--- src/rtl/led_pattern_gen.sv ---
// LED/GPIO pattern generator: a prescaled step tick drives one of four patterns
// (binary count, bouncing scanner, PWM breathing, blink) onto N_OUT outputs.
// Ports: CLK, RST (sync, active-high), en (run/hold), mode (requested pattern),
//        out (registered pattern), step_tick (1-cycle step pulse), mode_cur (active mode).
module led_pattern_gen #(
  parameter int N_OUT    = 8,
  parameter int DIV      = 22,
  parameter int PWM_BITS = 8
) (
  input  logic             CLK,
  input  logic             RST,
  input  logic             en,
  input  logic [1:0]       mode,
  output logic [N_OUT-1:0] out,
  output logic             step_tick,
  output logic [1:0]       mode_cur
);

  localparam int PW = (N_OUT > 2) ? $clog2(N_OUT) : 1;
  localparam logic [PW-1:0] POS_MAX = PW'(N_OUT - 1);
  localparam logic [PW-1:0] POS_ONE = PW'(1);
  localparam logic [PWM_BITS-1:0] DUTY_MAX = '1;
  localparam logic [PWM_BITS-1:0] DUTY_ONE = PWM_BITS'(1);
  localparam logic [N_OUT-1:0] ONE_HOT0 = N_OUT'(1);

  logic [DIV-1:0]      r_pre;
  logic [PWM_BITS-1:0] r_pwm;
  logic [N_OUT-1:0]    r_cnt;
  logic [PW-1:0]       r_pos;
  logic                r_dir;
  logic [PWM_BITS-1:0] r_duty;
  logic                r_ddir;
  logic                r_blink;
  logic [1:0]          r_mode;
  logic [N_OUT-1:0]    r_out;
  logic                r_tick;

  logic                w_tick;
  logic [N_OUT-1:0]    w_cnt;
  logic [PW-1:0]       w_pos;
  logic                w_dir;
  logic [PWM_BITS-1:0] w_duty;
  logic                w_ddir;
  logic                w_blink;
  logic [1:0]          w_mode;
  logic [N_OUT-1:0]    w_out;

  assign out       = r_out;
  assign step_tick = r_tick;
  assign mode_cur  = r_mode;

  always_ff @(posedge CLK) begin
    if (RST) begin
      r_pre   <= '0;
      r_pwm   <= '0;
      r_cnt   <= '0;
      r_pos   <= '0;
      r_dir   <= 1'b0;
      r_duty  <= '0;
      r_ddir  <= 1'b0;
      r_blink <= 1'b0;
      r_mode  <= 2'd0;
      r_out   <= '0;
      r_tick  <= 1'b0;
    end else begin
      r_pwm   <= r_pwm + DUTY_ONE;
      if (en) r_pre <= r_pre + DIV'(1);
      r_cnt   <= w_cnt;
      r_pos   <= w_pos;
      r_dir   <= w_dir;
      r_duty  <= w_duty;
      r_ddir  <= w_ddir;
      r_blink <= w_blink;
      r_mode  <= w_mode;
      r_out   <= w_out;
      r_tick  <= w_tick;
    end
  end

  // dir/ddir: 0 = moving up, 1 = moving down
  always_comb begin
    w_tick  = en && (r_pre == '1);
    w_cnt   = r_cnt;
    w_pos   = r_pos;
    w_dir   = r_dir;
    w_duty  = r_duty;
    w_ddir  = r_ddir;
    w_blink = r_blink;
    w_mode  = r_mode;
    if (w_tick) begin
      if (mode != r_mode) begin
        // a switch consumes the tick: restart from reset state, no step
        w_mode  = mode;
        w_cnt   = '0;
        w_pos   = '0;
        w_dir   = 1'b0;
        w_duty  = '0;
        w_ddir  = 1'b0;
        w_blink = 1'b0;
      end else begin
        unique case (r_mode)
          2'd0: w_cnt = r_cnt + ONE_HOT0;
          2'd1: begin
            if (!r_dir) begin
              if (r_pos == POS_MAX) begin
                w_dir = 1'b1;
                w_pos = POS_MAX - POS_ONE;
              end else begin
                w_pos = r_pos + POS_ONE;
              end
            end else begin
              if (r_pos == '0) begin
                w_dir = 1'b0;
                w_pos = POS_ONE;
              end else begin
                w_pos = r_pos - POS_ONE;
              end
            end
          end
          2'd2: begin
            if (!r_ddir) begin
              if (r_duty == DUTY_MAX) begin
                w_ddir = 1'b1;
                w_duty = DUTY_MAX - DUTY_ONE;
              end else begin
                w_duty = r_duty + DUTY_ONE;
              end
            end else begin
              if (r_duty == '0) begin
                w_ddir = 1'b0;
                w_duty = DUTY_ONE;
              end else begin
                w_duty = r_duty - DUTY_ONE;
              end
            end
          end
          default: w_blink = ~r_blink;
        endcase
      end
    end
  end

  // decode the current (pre-update) state; out lags state by one cycle
  always_comb begin
    w_out = '0;
    unique case (r_mode)
      2'd0: w_out = r_cnt;
      2'd1: w_out = ONE_HOT0 << r_pos;
      2'd2: w_out = {N_OUT{r_pwm < r_duty}};
      default: w_out = {N_OUT{r_blink}};
    endcase
  end

endmodule
--- config.mk ---
export PLATFORM = ihp-sg13g2
export DESIGN_NAME = led_pattern_gen
export DESIGN_NICKNAME = d
export VERILOG_FILES = /design/src/rtl/led_pattern_gen.sv
export SDC_FILE = /design/constraint.sdc
export NUM_CORES = 1
export LEC_CHECK = 0
export BUFFER_PORTS_ARGS = -buffer_cell sg13g2_buf_4
export CELL_PAD_IN_SITES_DETAIL_PLACEMENT = 0
export CELL_PAD_IN_SITES_GLOBAL_PLACEMENT = 1
export CORE_UTILIZATION = 40
export CTS_CLUSTER_SIZE = 7
export DETAILED_ROUTE_END_ITERATION = 10
export PLACE_DENSITY_LB_ADDON = 0.1
export SETUP_SLACK_MARGIN = 0.02
export SYNTH_ARGS = -nofsm -noshare
export SYNTH_HDL_FRONTEND = slang
export SYNTH_SLANG_ARGS = --single-unit
export TNS_END_PERCENT = 30
--- constraint.sdc ---
create_clock -name CLK -period 1.5 [get_ports CLK]
set_clock_uncertainty 0.05 [all_clocks]
set_input_delay 0.225 -clock CLK [delete_from_list [all_inputs] [get_ports CLK]]
set_output_delay 0.225 -clock CLK [all_outputs]
set_load 0.005 [all_outputs]
# ---- After elaboration in Yosys (flattened, before gate mapping)
# Cells that the tools add are included.
dict set report word_totals {
  input_bits 5
  ff_bits 63
  out_inout_bits 11
  elab_cells 66
}
dict set report op_classes {
  n_reduce_logical 13
  bitwise 1
  order_cmp 1
  n_eq_ne 7
  shift 1
  n_mux 25
  addsub 7
}
# cell count
set op_table {}
lappend op_table {{2-to-1 mux 8 bit} 7}
lappend op_table {{adder 8 x 1 -> 8 bit (second input constant)} 3}
lappend op_table {{one-hot mux 8 bit (3 select lines)} 1}
lappend op_table {{adder 22 x 1 -> 22 bit (second input constant)} 1}
lappend op_table {{== test 22 bit (second input constant)} 1}
lappend op_table {{2-to-1 mux 3 bit} 5}
lappend op_table {{2-to-1 mux 1 bit} 12}
lappend op_table {{AND reduction 2 bit} 5}
lappend op_table {{== test 8 bit (second input constant)} 1}
lappend op_table {{logical NOT 8 bit} 1}
lappend op_table {{less-than comparator 8 bit} 1}
lappend op_table {{left shift 1 x 3 -> 8 bit (first input constant)} 1}
lappend op_table {{subtractor 8 x 1 -> 8 bit (second input constant)} 1}
lappend op_table {{nonzero test 2 bit} 3}
lappend op_table {{adder 3 x 1 -> 3 bit (second input constant)} 1}
lappend op_table {{== test 3 bit (second input constant)} 1}
lappend op_table {{logical NOT 3 bit} 1}
lappend op_table {{OR reduction 3 bit} 1}
lappend op_table {{subtractor 3 x 1 -> 3 bit (second input constant)} 1}
lappend op_table {{== test 2 x 1 -> 1 bit (second input constant)} 1}
lappend op_table {{== test 2 bit (second input constant)} 1}
lappend op_table {{logical NOT 2 bit} 1}
lappend op_table {{!= test 2 x 1 -> 1 bit (second input constant)} 1}
lappend op_table {{!= test 2 bit} 1}
lappend op_table {{other kinds (2)} 2}

# ---- Logic depth before layout (Yosys ltp)
dict set report depth {
  word_depth 5
  depth_mapped 8
  ltp_nobuf 5
}

# ---- Least setup slack after synthesis
# OpenSTA, ideal clock, no wires.
dict set report synth_timing {
  kind {in2reg}
  start {input en}
  end {register r_duty[5]}
  t_required_ps 1331
  setup_ps 119
  arrival_time_ps 1118
  setup_slack_ps 213
  cell_stages 6
  n_path_buf 1
  cell_sequence {nand4_1 buf_2 nor4_2 nand4_1 nor4_2 nand2b_1}
}
dict set report synth_between {
  elab_chain_len 2
}
# element line
set synth_lines {}
lappend synth_lines {{start, declared} 12} ;# input logic en,
lappend synth_lines {{logical AND 1 bit} 82} ;# w_tick = en && (r_pre == '1);
lappend synth_lines {{AND reduction 2 bit (no line)} -}
lappend synth_lines {{end signal, assigned} 71} ;# r_duty <= w_duty;
lappend synth_lines {{end, declared} 31} ;# logic [PWM_BITS-1:0] r_duty;
# Every way passes these cells.
# A chain may end at the register's enable or synchronous reset.

# ---- Worst setup path after layout
dict set report layout_timing {
  start {register r_pre[11]}
  end {register r_cnt[1]}
}
dict set report layout_between {
  elab_chain_len 3
}
# element line
set layout_lines {}
lappend layout_lines {{start, declared} 26} ;# logic [DIV-1:0] r_pre;
lappend layout_lines {{start signal, assigned} 67} ;# if (en) r_pre <= r_pre + DIV'(1);
lappend layout_lines {{== test 22 bit} 82}
lappend layout_lines {{logical AND 1 bit} 82}
lappend layout_lines {{AND reduction 2 bit (no line)} -}
lappend layout_lines {{end signal, assigned} 68} ;# r_cnt <= w_cnt;
lappend layout_lines {{end, declared} 28} ;# logic [N_OUT-1:0] r_cnt;
# Every way passes these cells.

==> results.tsv <==
metric	value	unit
cp_data_required_time	1.65	ns
irDropWorstVdd	0.00632	V
path_buf_inv	1	
ctsRootBufferMaster	buf_4	
cts-buffers-inserted	17	
worstSkewPairLatency	0.33	ns
drv_slew	0	
tap_cells	0	
slew_headroom	86.7	%
drive_above_1_share	7.37	%
yosysWarnings	1	
vias	3192	
crit_fanout	8	
synthMuxAreaShare	0.534	%
tns	0	ns
seq_area	3090	µm²
violations	max-fanout violations	
leakage	0.582	µW
grt_overflow_total	0	
start_util	40.7	%
r2r_start	r_pre[11]$_SDFFE_PP0P_	
placed_cells	538	
worstSetupPathType	flip-flop to flip-flop	
first_iter_violations	143	
clock_path_buffers	2	
power.switching	531	µW
synth_area	6800	µm²
clockPowerShare	34.9	%
nNetsFinal	562	
worstHoldEndpoint	r_pre[0]$_SDFFE_PP0P_	
syn_area_per_cell	15.0	µm²
ys_types	32	
rrSetupSlack	0.12	ns
ctsResizeCount	0	
path_cells	nand4_1, nor3_2, and4_1, buf_4, nand4_1, a21oi_1	
htreeDepth	4	
multi_input_area	3290	µm²
grt_max_degree	17	
clk_pin_slew_worst_paths	0.03	ns
ys_ff_latch	63	
synthTopCellsByArea	dfrbpq_1 (45%), nor2_1 (5.4%), nand3_1 (5.2%), o21ai_1 (4.1%), nand2_1 (3.7%)	
dieArea	27300	µm²
whs_path_depth	3	
synthCells	453	
area_growth_syn_to_layout	16.0	%
fp-row-count	34	
clock-sinks	63	
ant_nets	0	
timing.rr.end	r_cnt[1]$_SDFFE_PP0P_	
drv_fanout	1	
top_level_ports	16	
path_common_cell	nand4_1	
dpl.hpwl	8780	µm
antenna_cells	0	
grtUsageTotal	6.07	%
drt-pass1-iter-count	4	
cpPeakStageDelay	0.24	ns
status	finished, violations left	
maxCapViolCount	0	
fill_cells	1009	
synth_ff_type	dfrbpq_1	
r2r_cells	6	
min_from	en	
worst_pin_slew	0.334	ns
die_y	165	µm
routed_wl	11600	µm
metal3WireLength	5130	µm
comb_power_share	2.1	%
fin_area	7890	µm²
post-cts-setup-buffers	0	
synth_top_area_share	45.4	%
fmax	723	MHz
period_needed	1.38	ns
worst_ep_arrival_time	1.54	ns
layoutNonFillerInstCount	556	
hold_viol_final	0	
wire_per_inst	20.9	µm
vias_per_cell	5.74	
worst_setup_path_start_kind	flip-flop	
setup_viol	0	
wl_metal2	6340	µm
rsz0062_at_grt	true	
port_buffers	15	
cp_slowest_cell	nor3_2	
end_kind	flip-flop	
cts_hold_buf	0	
synth.yosys.seq_area_share	45.4	%
wl_metal4	168	µm
synthTopCellsByCount	dfrbpq_1 (63), nor2_1 (51), nand3_1 (39)	
fp.coreArea	16700	µm²
antenna_found_initial	0	
place_area	7480	µm²
critPathLaunch	r_pre[11]$_SDFFE_PP0P_	
die_w	165	µm
synth_area_leader_cell	dfrbpq_1	
power	3650	µW
drcViolationCount	0	
cts_tree	done	
grt_pass1_vias	3259	
finalCritPeriodShare	92.2	%
synthSimpleGateAreaFrac	30.2	%
p_seq_share	62.9	%
yosys.area_share.xor_xnor	6.83	%
p_per_area	462	nW/µm²
synth_comb_area_leader	simple AND/OR/NAND/NOR gates	
crit_family	simple AND/OR/NAND/NOR gates	
internal-power	3110	µW
synth_compound_area_share	10.5	%
grt_pass1_wl	19000	µm
finalWeightedCongestion	0.443	
synth.most_common_cell	dfrbpq_1	
hold_class	primary input to flip-flop	
switching_share	14.6	%
## area by class of cell
type                       count  share of cell area [%]
multi-input combinational    333                    41.7
timing repair buffer          59                    6.97
clock buffer                  17                    4.97
clock inverter                 1                  0.0690
sequential                    63                    39.1
tie                           63                    5.80
inverter                      20                    1.38
## cell families (layout without fill, tap and decap cells)
kind of cell              Yosys count  count (layout)
AOI/OAI and AO/OA                  74              74
xor gates and xnor gates           32              32
buffers and inverters              56              97
DFF                                63              63
muxes                               2               2
other                               1              63
and+or+nand+nor                   225             225
## placed cells by master, fill, tap and decap left out
master and count:
dfrbpq_1 63, tiehi 63, nor2_1 50, buf_1 40, nand3_1 39, nand2_1 35, o21ai_1 31, a21oi_1 27
inv_1 21, nand4_1 19, xor2_1 17, buf_4 17, nand2b_1 16, buf_8 16, xnor2_1 15, and2_1 11
a22oi_1 10, nor3_1 10, nor2b_1 9, nand3b_1 9, and3_1 5, nor4_1 5, and4_1 4, or3_1 4
a221oi_1 3, nor4_2 3, or2_1 3, a21o_1 3, buf_2 3, mux2_1 2, nor2_2 1, nor3_2 1
or4_1 1
## routing by layer
| metal | track usage (%) | part of all wire, % | vias to the layer above |
|---|---|---|---|
| Metal2 | 15.1 | 54 | 1411 |
| Metal1 | - | - | 1742 |
| Metal3 | 9.73 | 44 | 39 |
| Metal4 | 0 | 1.4 | 0 |
| Metal5 | 0 | 0 | - |
## per-stage QoR
stage	utilization, %	hold slack [ns]	worst slack [ns]
4_1_cts	47.1	0.0292	0.0690
2_1_floorplan	-	0.231	0.213
3_5_place_dp	44.7	0.269	0.0148
5_1_grt	47.2	0.0277	0.0100
6_report	47.2	0.0470	0.117
3_3_place_gp	44.7	0.259	0.0596
## flip-flops by register name, summed over array words and instances (netlist names)
| signal | cells |
|---|---|
| r_ddir | 1 |
| mode_cur | 2 |
| step_tick | 1 |
| r_pwm | 8 |
| r_pos | 3 |
| r_pre | 22 |
| r_dir | 1 |
| r_blink | 1 |
| out | 8 |
| r_duty | 8 |
| r_cnt | 8 |
## worst max-delay path by stage
stage,cells past startpoint,end
2_1_floorplan,6,r_duty[5]$_SDFFE_PP0P_
3_3_place_gp,8,mode_cur[0]$_SDFFE_PP0P_
3_5_place_dp,8,r_duty[6]$_SDFFE_PP0P_
4_1_cts,7,r_duty[6]$_SDFFE_PP0P_
5_1_grt,6,r_duty[5]$_SDFFE_PP0P_
6_report,6,r_cnt[1]$_SDFFE_PP0P_
## worst register-to-register path, delay by kind of cell (launching register included)
family,cells,stage delay (ns)
buffers and inverters,1,0.12
flip-flops,1,0.20
AND/OR/NAND/NOR,4,0.78
AO/OA/AOI/OAI,1,0.10
## power groups by stage
stage	logic, µW	registers (µW)	clock network, µW
2_1_floorplan	53.9	2320	0
3_3_place_gp	76.3	2320	0
3_5_place_dp	75.9	2320	0
4_1_cts	76.4	2290	1310
5_1_grt	89.0	2290	1380
6_report	78.4	2290	1270
(Power assumes the default switching activity.)
